--- config.mk ---
export PLATFORM = asap7
export DESIGN_NAME = mips_mem_arbiter_flat
export DESIGN_NICKNAME = d
export VERILOG_FILES = /design/src/rtl/mips_mem_arbiter_pkg.sv /design/src/rtl/mips_mem_arbiter_if.sv /design/src/rtl/mips_mem_arbiter_sat_counter.sv /design/src/rtl/mips_mem_arbiter.sv /design/src/flat_wrapper.sv
export SDC_FILE = /design/constraint.sdc
export NUM_CORES = 1
export LEC_CHECK = 0
export ABC_AREA = 1
export BUFFER_PORTS_ARGS = -buffer_cell BUFx2_ASAP7_75t_R
export CORE_AREA = 1 1 10.3 10.5
export CORNER = TC
export DETAILED_ROUTE_END_ITERATION = 8
export DIE_AREA = 0 0 11.3 11.5
export GPL_TIMING_DRIVEN = 0
export PLACE_DENSITY = 0.78
export REMOVE_ABC_BUFFERS = 1
export SLEW_MARGIN = 15
export SYNTH_ARGS = -nofsm -noshare
export SYNTH_HDL_FRONTEND = slang
export SYNTH_HIERARCHICAL = 1
export SYNTH_MINIMUM_KEEP_SIZE = 0
export SYNTH_SLANG_ARGS = --single-unit
--- constraint.sdc ---
# times in ps, capacitances in fF
create_clock -name clk -period 380 [get_ports clk]
set_input_delay 57 -clock clk [delete_from_list [all_inputs] [get_ports clk]]
set_output_delay 57 -clock clk [all_outputs]
set_load 2 [all_outputs]
--- src/rtl/mips_mem_arbiter_pkg.sv ---
// Shared types for the MIPS unified-memory arbiter: owner state encoding and
// statistics counter width.
package mem_arb_pkg;

  // Memory owner; the core owns the memory by default.
  typedef enum logic [0:0] {
    S_CORE = 1'b0,
    S_HOST = 1'b1
  } owner_e;

  localparam int unsigned STAT_W = 16;

endpackage

--- src/rtl/mips_mem_arbiter_if.sv ---
// Bus bundle between the MIPS core, the host port and Memory_System.
// The arbiter takes the slave view; the surrounding core/host/memory take master.
interface mips_mem_arbiter_if #(
  parameter int unsigned AW = 32,
  parameter int unsigned DW = 32
);

  logic          core_req;
  logic          core_we;
  logic [AW-1:0] core_addr;
  logic [DW-1:0] core_wdata;
  logic [DW-1:0] core_rdata;
  logic          core_stall;

  logic          host_req;
  logic          host_we;
  logic [AW-1:0] host_addr;
  logic [DW-1:0] host_wdata;
  logic [DW-1:0] host_rdata;
  logic          host_ack;

  logic          mem_we;
  logic [AW-1:0] mem_addr;
  logic [DW-1:0] mem_wdata;
  logic [DW-1:0] mem_rdata;

  modport slave (
    input  core_req, core_we, core_addr, core_wdata,
    output core_rdata, core_stall,
    input  host_req, host_we, host_addr, host_wdata,
    output host_rdata, host_ack,
    output mem_we, mem_addr, mem_wdata,
    input  mem_rdata
  );

  modport master (
    output core_req, core_we, core_addr, core_wdata,
    input  core_rdata, core_stall,
    output host_req, host_we, host_addr, host_wdata,
    input  host_rdata, host_ack,
    input  mem_we, mem_addr, mem_wdata,
    output mem_rdata
  );

endinterface

--- src/rtl/mips_mem_arbiter_sat_counter.sv ---
// Saturating up-counter with synchronous clear; holds at all-ones.
module sat_counter #(
  parameter int unsigned Width = 16
) (
  input  logic             clk_i,
  input  logic             rst_ni,
  input  logic             inc_i,
  input  logic             clear_i,
  output logic [Width-1:0] count_o
);

  logic [Width-1:0] cnt_q, cnt_d;

  // Next count: clear wins, otherwise increment unless saturated.
  always_comb begin
    cnt_d = cnt_q;
    if (clear_i) begin
      cnt_d = '0;
    end else if (inc_i && (cnt_q != {Width{1'b1}})) begin
      cnt_d = cnt_q + 1'b1;
    end
  end

  // Count register.
  always_ff @(posedge clk_i or negedge rst_ni) begin
    if (!rst_ni) begin
      cnt_q <= '0;
    end else begin
      cnt_q <= cnt_d;
    end
  end

  assign count_o = cnt_q;

endmodule

--- src/rtl/mips_mem_arbiter.sv ---
// Arbiter sharing the multi-cycle MIPS core's unified memory with a host port.
// The core owns the memory by default; a pending host request is granted one
// access after at most MAX_CORE_RUN+1 cycles. core_stall freezes the core.
// Optional macro ARB_STATS_EN adds saturating host-grant / stall-cycle counters.
module mips_mem_arbiter
  import mem_arb_pkg::*;
#(
  parameter int unsigned AW           = 32,
  parameter int unsigned DW           = 32,
  parameter int unsigned MAX_CORE_RUN = 4
) (
  input  logic              clk,
  input  logic              reset,
  mips_mem_arbiter_if.slave bus,
  output logic [STAT_W-1:0] stat_host,
  output logic [STAT_W-1:0] stat_stall
);

  localparam int unsigned RunW = (MAX_CORE_RUN > 0) ? $clog2(MAX_CORE_RUN + 1) : 1;
  localparam logic [RunW-1:0] RunMax = RunW'(MAX_CORE_RUN);

  owner_e          state_q, state_d;
  logic [RunW-1:0] run_cnt_q, run_cnt_d;
  logic            host_sel;
  logic            host_ack_w;
  logic            core_stall_w;
  logic [AW-1:0]   addr_mux;
  logic [DW-1:0]   wdata_mux;

  // Owner next state and host wait counter.
  always_comb begin
    state_d   = state_q;
    run_cnt_d = run_cnt_q;
    unique case (state_q)
      S_CORE: begin
        if (!bus.host_req) begin
          run_cnt_d = '0;
        end else if (bus.core_req && (run_cnt_q != RunMax)) begin
          run_cnt_d = run_cnt_q + 1'b1;
        end
        if (bus.host_req && (!bus.core_req || (run_cnt_q == RunMax))) begin
          state_d   = S_HOST;
          run_cnt_d = '0;
        end
      end
      S_HOST: begin
        // One access per grant, so the core always gets the next cycle.
        state_d   = S_CORE;
        run_cnt_d = '0;
      end
    endcase
  end

  // Owner FSM and wait counter registers.
  always_ff @(posedge clk or negedge reset) begin
    if (!reset) begin
      state_q   <= S_CORE;
      run_cnt_q <= '0;
    end else begin
      state_q   <= state_d;
      run_cnt_q <= run_cnt_d;
    end
  end

  // Memory mux follows the registered owner; strobes are forced low during reset
  // so an access in flight is dropped without writing.
  always_comb begin
    host_sel     = (state_q == S_HOST);
    addr_mux     = host_sel ? bus.host_addr : bus.core_addr;
    wdata_mux    = host_sel ? bus.host_wdata : bus.core_wdata;
    host_ack_w   = reset & host_sel & bus.host_req;
    core_stall_w = reset & host_sel & bus.core_req;
    bus.mem_we   = reset & (host_sel ? (bus.host_we & bus.host_req) : bus.core_we);
  end

  assign bus.mem_addr   = addr_mux;
  assign bus.mem_wdata  = wdata_mux;
  assign bus.core_rdata = bus.mem_rdata;
  assign bus.host_rdata = bus.mem_rdata;
  assign bus.host_ack   = host_ack_w;
  assign bus.core_stall = core_stall_w;

`ifdef ARB_STATS_EN
  sat_counter #(
    .Width (STAT_W)
  ) u_stat_host (
    .clk_i   (clk),
    .rst_ni  (reset),
    .inc_i   (host_ack_w),
    .clear_i (1'b0),
    .count_o (stat_host)
  );

  sat_counter #(
    .Width (STAT_W)
  ) u_stat_stall (
    .clk_i   (clk),
    .rst_ni  (reset),
    .inc_i   (core_stall_w),
    .clear_i (1'b0),
    .count_o (stat_stall)
  );
`else
  assign stat_host  = '0;
  assign stat_stall = '0;
`endif

endmodule

--- src/flat_wrapper.sv ---
// flat-port wrapper written by rule: the top's interface ports become plain ports
module mips_mem_arbiter_flat import mem_arb_pkg::*;
#(
  parameter int unsigned AW           = 32,
  parameter int unsigned DW           = 32,
  parameter int unsigned MAX_CORE_RUN = 4
)
  (clk, reset, stat_host, stat_stall, bus_core_req, bus_core_we, bus_core_addr, bus_core_wdata, bus_core_rdata, bus_core_stall, bus_host_req, bus_host_we, bus_host_addr, bus_host_wdata, bus_host_rdata, bus_host_ack, bus_mem_we, bus_mem_addr, bus_mem_wdata, bus_mem_rdata);
  mips_mem_arbiter_if #(.AW(AW), .DW(DW)) bus_i ();
  input  logic clk;
  input  logic reset;
  output logic [STAT_W-1:0] stat_host;
  output logic [STAT_W-1:0] stat_stall;
  input wire logic [$bits(bus_i.core_req)-1:0] bus_core_req;
  input wire logic [$bits(bus_i.core_we)-1:0] bus_core_we;
  input wire logic [$bits(bus_i.core_addr)-1:0] bus_core_addr;
  input wire logic [$bits(bus_i.core_wdata)-1:0] bus_core_wdata;
  output wire logic [$bits(bus_i.core_rdata)-1:0] bus_core_rdata;
  output wire logic [$bits(bus_i.core_stall)-1:0] bus_core_stall;
  input wire logic [$bits(bus_i.host_req)-1:0] bus_host_req;
  input wire logic [$bits(bus_i.host_we)-1:0] bus_host_we;
  input wire logic [$bits(bus_i.host_addr)-1:0] bus_host_addr;
  input wire logic [$bits(bus_i.host_wdata)-1:0] bus_host_wdata;
  output wire logic [$bits(bus_i.host_rdata)-1:0] bus_host_rdata;
  output wire logic [$bits(bus_i.host_ack)-1:0] bus_host_ack;
  output wire logic [$bits(bus_i.mem_we)-1:0] bus_mem_we;
  output wire logic [$bits(bus_i.mem_addr)-1:0] bus_mem_addr;
  output wire logic [$bits(bus_i.mem_wdata)-1:0] bus_mem_wdata;
  input wire logic [$bits(bus_i.mem_rdata)-1:0] bus_mem_rdata;
  assign bus_i.core_req = bus_core_req;
  assign bus_i.core_we = bus_core_we;
  assign bus_i.core_addr = bus_core_addr;
  assign bus_i.core_wdata = bus_core_wdata;
  assign bus_core_rdata = bus_i.core_rdata;
  assign bus_core_stall = bus_i.core_stall;
  assign bus_i.host_req = bus_host_req;
  assign bus_i.host_we = bus_host_we;
  assign bus_i.host_addr = bus_host_addr;
  assign bus_i.host_wdata = bus_host_wdata;
  assign bus_host_rdata = bus_i.host_rdata;
  assign bus_host_ack = bus_i.host_ack;
  assign bus_mem_we = bus_i.mem_we;
  assign bus_mem_addr = bus_i.mem_addr;
  assign bus_mem_wdata = bus_i.mem_wdata;
  assign bus_i.mem_rdata = bus_mem_rdata;
  mips_mem_arbiter #(.AW(AW), .DW(DW), .MAX_CORE_RUN(MAX_CORE_RUN)) u_core (.clk(clk), .reset(reset), .bus(bus_i), .stat_host(stat_host), .stat_stall(stat_stall));
endmodule
==> results of run 1 <==
## power by group
group          total (uW)  internal (uW)  switching, uW
Combinational         115           68.1           46.8
Sequential           9.30           8.76          0.543
Clock                12.5           7.91           4.62
## worst paths after layout
check                                         startpoint                            end  slack (ps)  cells after the start
max                            u_core/host_sel$_DFF_PN0_                     bus_mem_we          11                      7
min                                                reset  u_core/run_cnt_q[2]$_DFF_PN0_          19                      1
max reg2reg                    u_core/host_sel$_DFF_PN0_      u_core/host_sel$_DFF_PN0_         151                      5
min reg2reg                u_core/run_cnt_q[0]$_DFF_PN0_  u_core/run_cnt_q[0]$_DFF_PN0_          78                      2
max in group asynchronous                          reset  u_core/run_cnt_q[0]$_DFF_PN0_         348                      1
min in group clk                            bus_host_req  u_core/run_cnt_q[0]$_DFF_PN0_          53                      3
## synthesized netlist by cell type, drive strengths merged
cell type / n
BUF: 110
AND2: 65
AO21: 65
DFFASRHQN: 4
INV: 4
NOR2: 4
AND3: 3
AOI21: 2
OAI21: 2
NAND2: 1
NOR3: 1
OR3: 1
TIEHI: 1
TIELO: 1
## sequential cells by signal, indices dropped and copies added (netlist names)
signal and cells:
u_core/run_cnt_q 3, u_core/host_sel 1
## kinds of logic (layout without fill, tap and decap cells)
family	count (synthesis)	count (layout)	share of synthesized area
other	2	36	0.00329
flip-flops	4	4	0.0570
AND/OR/NAND/NOR	75	75	0.331
buffers and inverters	114	214	0.356
AO/OA/AOI/OAI	69	69	0.253
## critical path, delay by kind of cell (launching register included)
family / cells / cell delay, ps
AOI/OAI and AO/OA: 1 / 22
buffers and inverters: 5 / 133
DFF: 1 / 62
and+or+nand+nor: 1 / 42
## metrics by stage
stage	hold WS [ps]	util	area (sq um)
after floorplan	35.8	-	18.8
after global placement	54.3	0.417	35.4
after detailed placement	55.1	0.427	36.2
after CTS	18.7	0.432	36.6
after global routing	18.1	0.432	36.6
final	18.6	0.432	36.6
## per-layer routing
metal / up-vias / routed length [microns]
M4: 211 / 333
M1: 982 / -
M7: - / 0
M5: 25 / 273
M6: 2 / 50
M2: 1155 / 294
M3: 318 / 333
## final cells by class
| type | instances | area, sq um |
|---|---|---|
| fillers | 467 | 48.2 |
| tie cells | 36 | 1.57 |
| inverters | 4 | 0.248 |
| well taps | 68 | 1.98 |
| multi-input cells | 144 | 15.5 |
| repair buffers | 207 | 15.5 |
| flip-flops and latches | 4 | 1.52 |
| clock buffers | 3 | 0.219 |
## what timing repair did
action,CTS,global route
setup buffers,1,0
hold buffers,0,0
resized for setup,3,2
pin swaps,0,0
setup endpoints to repair,67,1
==> impl_metrics.yaml, run 1 <==
run_status:
  status: "completed"
floorplanning:
  core-area_sq_um: 84.8
  start_util: 0.314
  rows: 34
  die_x_microns: 11.3
  io_pins: 329
  die_area_sq_um: 130
  fp.dieH_microns: 11.5
global_routing:
  grt_first_pass_wirelength_microns: 1730
  grt_usage: 0.114
  grt.busiest_layer: "M2"
  grt.m2_usage: 0.153
  gr-total-overflow: 0
  grt_max_degree: 68
  m4_usage: 0.141
  grt_pass1_vias: 2927
  grt_use_m3: 0.139
worst_setup_path:
  critPathMaxFanout: 67
  cpMostUsedCell: "BUFx6f"
  critPathRequiredTime_ps: 323
  worst_setup_path_end_kind: "output pin"
  critPathKind: "reg -> out"
  max_stage_delay_ps: 62
  path_cells: "BUFx6f > BUFx6f > BUFx6f > INVx6 > AND3x1 > AO21x2 > BUFx2"
  crit_slowest_cell: "DFFASRHQNx1"
  startpoint_type: "flop"
  arrival_ps: 312
routing:
  drt_iter0_markers: 42
  postRouteAntennaNets: 0
  routedWlPerCell_microns: 2.76
  finalWirelength_microns: 1290
  first_pass_iters: 2
  vias: 2693
  avgViaCountPerCell: 5.78
  drc: 0
finish:
  layout.cells.non_filler: 466
  layout-drive-gt1-share: 0.791
  areaGrowthSynthToFinish_pct: 37.7
  mostFrequentLayoutCell: "BUFx2"
  n_antenna_cell: 0
  nets: 566
  final_cell_mix: "203 x BUFx2, 39 x AO21x2, 37 x AND2x4, 32 x TIELOx1, 28 x AND2x2"
placed_design:
  finalWeightedCongestion: 0.596
  port_buffers: 200
  dpl.hpwl_microns: 1200
  dp_slack_ps: -68.3
  dp_cells: 462
synthesis:
  syn_avg_cell_area_sq_um: 0.101
  synth_cell_types: 20
  syn_area_sq_um: 26.6
  yosys_warnings: 33
  synthCells: 264
  yosysTopAreaCell: "BUFx2"
  synth_area_leaders: "BUFx2 27%, AND2x4 20%, AO21x2 15%, AND2x2 9.2%, AO21x1 8.6%"
  synth-seq-cells: 4
  yosysTopAreaCellShare: 0.274
  ys_seq_area_frac: 0.0570
sta:
  rsz0062_at_grt: "no"
  drv_slew: 0
  max_slew.worst_pin.slew_ps: 92.6
  fin_ws_ps: 10.8
  post-route-period-util: 0.972
  fin_crit_ps: 369
  slew_headroom: 0.711
  finalSetupViolations: 0
  max_freq_mhz: 2710
  fin_skew_ps: 1.28
  fin_tns_setup_ps: 0
  finalHoldViolations: 0
cts:
  clock_sinks: 4
  numCtsBuffers: 3
  path_clk_slew_ps: 9
  clockBufferDepth: 2
  insertion_delay_ps: 34
  ctsHtreeMaxLevel: 1
  cts-root-buf: "BUFx2"
  cts_tree: "built"
pwr:
  total_power_uw: 137
  p_per_area_mw_per_mm2: 3740
  cellLeakagePower_uw: 0.0312
  ir_drop_mv: 0.980
hold_path:
  hp-class: "in -> async"
run:
  max_cap_violations: 0
Note: power is estimated with default switching activity, not from simulation.
==> run 2: changes to the inputs <==
--- a/config.mk
+++ b/config.mk
@@ -6,13 +6,13 @@
 export NUM_CORES = 1
 export LEC_CHECK = 0
 export ABC_AREA = 1
-export BUFFER_PORTS_ARGS = -buffer_cell BUFx2_ASAP7_75t_R
-export CORE_AREA = 1 1 10.3 10.5
+export CORE_AREA = 1 1 10.2 10.4
 export CORNER = TC
 export DETAILED_ROUTE_END_ITERATION = 8
-export DIE_AREA = 0 0 11.3 11.5
+export DIE_AREA = 0 0 11.2 11.4
+export DONT_BUFFER_PORTS = 1
 export GPL_TIMING_DRIVEN = 0
-export PLACE_DENSITY = 0.78
+export PLACE_DENSITY = 0.44
 export REMOVE_ABC_BUFFERS = 1
 export SLEW_MARGIN = 15
 export SYNTH_ARGS = -nofsm -noshare
==> run 2 against run 1 <==
  * Design area down 39%
  * Global-route usage shrank 1.0 points
  * Clock power is essentially flat
  * Die area is 1.7% lower
  * Routed wire length decreased by 7.9%
  * Largest cell class is now multi-input combinational cells
  * Final cell count is 43% lower
  * First-iteration DRC count is 88% lower
==> impl_metrics.yaml, run 2 (synthesis results as in run 1) <==
pwr:
  cellLeakagePower_uw: 0.0176
  combPwrFrac: 0.767
  p_seq_frac: 0.098
  ir_drop_mv: 0.640
  swShare: 0.435
  p_per_area_mw_per_mm2: 4260
  internal_power_uw: 53.7
  clkPwrFrac: 0.134
  power_switching_uw: 41.3
floorplanning:
  die_area_sq_um: 128
  rows: 34
  die_x_microns: 11.2
  start_util: 0.317
  fp.dieH_microns: 11.4
  io_pins: 329
  core-area_sq_um: 83.8
worst_setup_path:
  arrival_ps: 295
  critPathKind: "reg -> out"
  cpMostUsedCell: "BUFx6f"
  critPathRequiredTime_ps: 323
  critPathMaxFanout: 67
  crit_slowest_cell: "DFFASRHQNx1"
  max_stage_delay_ps: 63
  startpoint_type: "flop"
  path_cells: "BUFx6f > BUFx6f > BUFx6f > CKINVDCx8 > AND3x2 > AO21x2"
  worst_setup_path_end_kind: "output pin"
finish:
  utilization: 0.266
  top_register: "u_core/run_cnt_q"
  mostFrequentLayoutCell: "AO21x2"
  n_antenna_cell: 0
  nets: 367
  final_cell_mix: "39 x AO21x2, 37 x AND2x4, 32 x TIELOx1, 28 x AND2x2, 26 x AO21x1"
  largest_reg_flops: 3
  layout-drive-gt1-share: 0.588
  areaGrowthSynthToFinish_pct: -16.1
global_routing:
  grt_usage: 0.104
  grt_max_degree: 68
  grt_pass1_vias: 1985
  grt.m2_usage: 0.127
  grt_first_pass_wirelength_microns: 1480
  grt_use_m3: 0.103
  m4_usage: 0.156
  grt.busiest_layer: "M4"
  gr-total-overflow: 0
placed_design:
  dpl.hpwl_microns: 1100
  port_buffers: 0
  dp_slack_ps: -53.3
  finalWeightedCongestion: 0.568
cts:
  path_clk_slew_ps: 10
  clockBufferDepth: 2
  cts-root-buf: "BUFx2"
  ctsHtreeMaxLevel: 1
  cts_tree: "built"
  clock_sinks: 4
  numCtsBuffers: 3
  insertion_delay_ps: 34
routing:
  first_pass_iters: 2
  vias: 1922
  drt_iter0_markers: 5
  postRouteAntennaNets: 0
  drc: 0
  avgViaCountPerCell: 7.20
  finalWirelength_microns: 1180
  routedWlPerCell_microns: 4.43
sta:
  worst_hold_slack_ps: 15.0
  max_slew.worst_pin.slew_ps: 71.3
  fin_skew_ps: 1.44
  post-route-period-util: 0.927
  rsz0062_at_grt: "no"
  fin_ws_ps: 27.9
  finalSetupViolations: 0
  finalHoldViolations: 0
  fin_crit_ps: 352
  slew_headroom: 0.777
  max_freq_mhz: 2840
  drv_slew: 0
run:
  max_cap_violations: 0
hold_path:
  hp-class: "in -> async"
run_status:
  status: "completed"
-- run 2: path summary, 6_finish.rpt --
check / from / to / slack [ps] / depth (start not counted)
min: reset / u_core/run_cnt_q[2]$_DFF_PN0_ / 15 / 1
min reg2reg: u_core/run_cnt_q[0]$_DFF_PN0_ / u_core/run_cnt_q[0]$_DFF_PN0_ / 81 / 2
max reg2reg: u_core/host_sel$_DFF_PN0_ / u_core/host_sel$_DFF_PN0_ / 160 / 5
max: u_core/host_sel$_DFF_PN0_ / bus_mem_we / 28 / 6
min in group clk: bus_host_req / u_core/run_cnt_q[0]$_DFF_PN0_ / 32 / 2
max in group asynchronous: reset / u_core/host_sel$_DFF_PN0_ / 350 / 1
-- run 2: repair_timing --
item | 4_1_cts | 5_1_grt
setup buffers | 1 | 0
hold buffers | 1 | 0
resized for setup | 3 | 5
endpoints found under the setup margin | 67 | 1
endpoints found under the hold margin | 4 | 0
cloned | 0 | 0
-- run 2: stage by stage --
step	total power [uW]	instances	area [sq um]	setup TNS, ps
after floorplan	75.6	188	18.8	-14480
after global placement	82.4	256	20.8	-22623
after detailed placement	81.9	262	21.7	-591
after CTS	95.6	267	22.1	0
after global routing	99.5	267	22.3	0
final	95.1	267	22.3	0
-- run 2: cell type report --
cell class | instances | area (sq um)
multi-input cells | 144 | 15.5
well taps | 68 | 1.98
flip-flops and latches | 4 | 1.52
clock buffers | 3 | 0.219
tie cells | 36 | 1.57
fillers | 393 | 61.5
inverters | 4 | 0.452
repair buffers | 8 | 1.04
-- run 2: power groups by stage --
| stage | Combinational, uW | Clock, uW | Sequential (uW) |
|---|---|---|---|
| 2_1_floorplan | 62.5 | 0 | 13.1 |
| 3_3_place_gp | 68.6 | 0 | 13.8 |
| 3_5_place_dp | 71.9 | 0 | 9.93 |
| 4_1_cts | 73.3 | 13.0 | 9.33 |
| 5_1_grt | 76.4 | 13.8 | 9.36 |
| 6_report | 73.0 | 12.8 | 9.33 |
-- run 2: metal layers --
| metal | routed length (microns) | up-vias |
|---|---|---|
| M1 | - | 584 |
| M2 | 235 | 772 |
| M3 | 261 | 316 |
| M4 | 356 | 203 |
| M5 | 286 | 39 |
| M6 | 43 | 8 |
| M7 | 0 | - |
-- run 2: worst max-delay path, delay by kind of cell, from the launching register on --
family	cells	cell delay, ps
buf+inv	4	110
simple gates	1	48
compound gates	1	26
flops	1	63
==> run 3: changes to the inputs <==
--- a/config.mk
+++ b/config.mk
@@ -5,14 +5,13 @@
 export SDC_FILE = /design/constraint.sdc
 export NUM_CORES = 1
 export LEC_CHECK = 0
-export ABC_AREA = 1
-export CORE_AREA = 1 1 10.2 10.4
+export CORE_AREA = 1 1 10.4 10.6
 export CORNER = TC
 export DETAILED_ROUTE_END_ITERATION = 8
-export DIE_AREA = 0 0 11.2 11.4
+export DIE_AREA = 0 0 11.4 11.6
 export DONT_BUFFER_PORTS = 1
 export GPL_TIMING_DRIVEN = 0
-export PLACE_DENSITY = 0.44
+export PLACE_DENSITY = 0.38
 export REMOVE_ABC_BUFFERS = 1
 export SLEW_MARGIN = 15
 export SYNTH_ARGS = -nofsm -noshare
==> run 3 against run 2 <==
  * Area after synthesis fell by 13%
  * Largest cell class unchanged
  * Largest power group unchanged
  * Maximum frequency is 2.5% lower
  * Critical path type unchanged
  * Sequential power down 2.5%
  * Critical path depth fell by 2
  * Setup slack got worse by 8.9 ps
  * Clock skew grew 0.62 ps
  * Critical endpoint is now bus_mem_addr[4]
==> impl_metrics.yaml, run 3 <==
pwr:
  ir_drop_mv: 0.556
  p_per_area_mw_per_mm2: 4280
  cellLeakagePower_uw: 0.0141
  total_power_uw: 82.8
worst_setup_path:
  worst_setup_path_end_kind: "output pin"
  arrival_ps: 304
  critPathRequiredTime_ps: 323
  crit_slowest_cell: "DFFASRHQNx1"
  startpoint_type: "flop"
  max_stage_delay_ps: 90
  path_cells: "BUFx6f > INVx2 > BUFx16f > AO21x1"
  critPathMaxFanout: 37
  critPathKind: "reg -> out"
global_routing:
  grt_first_pass_wirelength_microns: 1390
  grt_pass1_vias: 1955
  grt_max_degree: 38
  gr-total-overflow: 0
  grt_usage: 0.0930
routing:
  first_pass_iters: 2
  drt_iter0_markers: 19
  routedWlPerCell_microns: 4.12
  drc: 0
  postRouteAntennaNets: 0
  finalWirelength_microns: 1090
  avgViaCountPerCell: 6.86
  vias: 1812
floorplanning:
  rows: 35
  die_x_microns: 11.4
  core-area_sq_um: 88.3
  start_util: 0.261
  die_area_sq_um: 132
  io_pins: 329
  fp.dieH_microns: 11.6
sta:
  drv_slew: 0
  post-route-period-util: 0.950
  fin_tns_setup_ps: 0
  fin_ws_ps: 19.0
  max_freq_mhz: 2770
  worst_hold_slack_ps: 13.8
  rsz0062_at_grt: "no"
  max_slew.worst_pin.slew_ps: 112
  finalHoldViolations: 0
  fin_skew_ps: 2.06
  finalSetupViolations: 0
  slew_headroom: 0.649
  fin_crit_ps: 361
placed_design:
  dp_slack_ps: 58.3
  port_buffers: 0
  dp_cells: 260
  finalWeightedCongestion: 0.557
  dpl.hpwl_microns: 1030
finish:
  mostFrequentLayoutCell: "AND2x2"
  layout-drive-gt1-share: 0.521
  filler_cell_count: 420
  largest_reg_flops: 3
  areaGrowthSynthToFinish_pct: -16.1
  n_antenna_cell: 0
  final_cell_mix: "66 x AND2x2, 44 x AO21x1, 32 x TIELOx1, 20 x AO21x2, 5 x AND3x1"
  top_register: "u_core/run_cnt_q"
  layout.cells.non_filler: 264
  nets: 362
cts:
  cts-root-buf: "BUFx2"
  path_clk_slew_ps: 11
  insertion_delay_ps: 35
  ctsHtreeMaxLevel: 1
  cts_tree: "built"
  post_cts_resized: 0
  clock_sinks: 4
  numCtsBuffers: 3
  clockBufferDepth: 2
synthesis:
  synth_cell_types: 17
  yosysTopAreaCellShare: 0.323
  synthFlopType: "DFFASRHQNx1"
  synthArstFlopShare: 1.00
  synth_commonest_cells: "102 x BUFx2, 66 x AND2x2, 44 x AO21x1, 20 x AO21x2, 5 x AND3x1"
  syn_area_sq_um: 23.1
  syn_avg_cell_area_sq_um: 0.0883
  synthCells: 261
  yosysTopAreaCell: "BUFx2"
  ys_seq_area_frac: 0.0658
  yosys_warnings: 33
  synth_most_common_cell: "BUFx2"
  synth-seq-cells: 4
  synth_area_leaders: "BUFx2 32%, AND2x2 25%, AO21x1 17%, AO21x2 8.9%, DFFASRHQNx1 6.6%"
run:
  max_cap_violations: 0
run_status:
  status: "completed"
hold_path:
  hp-class: "in -> async"
## run 3: cell count changes after synthesis, sizes merged, moves of 2 or more
cell,delta
AOI21,-2
AND3,+2
NOR2,-4
OA211,+3
## run 3: what timing repair did
item	CTS	global route
endpoints found under the hold margin	4	0
hold buffers	1	0
setup buffers	0	0
endpoints found under the setup margin	0	0
## run 3: final timing paths
kind / startpoint / end / slack, ps / cells after the start
hold reg to reg: u_core/run_cnt_q[2]$_DFF_PN0_ / u_core/run_cnt_q[2]$_DFF_PN0_ / 90 / 1
hold / removal: reset / u_core/run_cnt_q[1]$_DFF_PN0_ / 14 / 1
min in group clk: bus_host_req / u_core/host_sel$_DFF_PN0_ / 41 / 1
setup reg to reg: u_core/host_sel$_DFF_PN0_ / u_core/run_cnt_q[0]$_DFF_PN0_ / 173 / 3
setup / recovery: u_core/host_sel$_DFF_PN0_ / bus_mem_addr[4] / 19 / 4
max in group asynchronous: reset / u_core/run_cnt_q[2]$_DFF_PN0_ / 350 / 1
## run 3: cell type report
class | count | area (sq um) | area share
Sequential cell | 4 | 1.52 | 0.0784
Clock buffer | 3 | 0.219 | 0.0113
Inverter | 4 | 0.190 | 0.00980
Tap cell | 70 | 2.04 | 0.106
Timing Repair Buffer | 6 | 0.977 | 0.0505
Tie cell | 36 | 1.57 | 0.0814
Multi-Input combinational cell | 141 | 12.8 | 0.663
## run 3: worst max-delay path, delay by kind of cell (launching register included)
| kind | cells | cell delay (ps) |
|---|---|---|
| AOI/OAI and AO/OA | 1 | 30 |
| buffers and inverters | 3 | 135 |
| DFF | 1 | 90 |
## run 3: kinds of logic (layout without fill, tap and decap cells)
kind of cell / count (synthesis) / after routing / share of synthesized area
buffers and inverters: 114 / 13 / 0.374
and+or+nand+nor: 71 / 71 / 0.269
AOI/OAI and AO/OA: 69 / 69 / 0.280
DFF: 4 / 4 / 0.0658
other: 2 / 36 / 0.00380
xor gates and xnor gates: 1 / 1 / 0.00696
## run 3: layer usage
layer,wire length [microns],global-route usage,vias up
M1,-,-,574
M2,192,0.0994,698
M3,188,0.0748,281
M4,359,0.162,217
M5,266,0.120,30
M6,49,0.0413,12
M7,30,0.0250,-
## run 3: where the power goes
part | switching, uW | total [uW] | internal, uW
combinational | 31.5 | 60.5 | 28.9
clock | 5.28 | 13.2 | 7.94
sequential | 0.903 | 9.10 | 8.19
total | 37.7 | 82.8 | 45.0
## run 3: per-stage QoR
| step | instance area (sq um) | util |
|---|---|---|
| after floorplan | 16.1 | - |
| after global placement | 18.2 | 0.206 |
| after detailed placement | 19.1 | 0.216 |
| after CTS | 19.3 | 0.219 |
| after global routing | 19.3 | 0.219 |
| final | 19.3 | 0.219 |
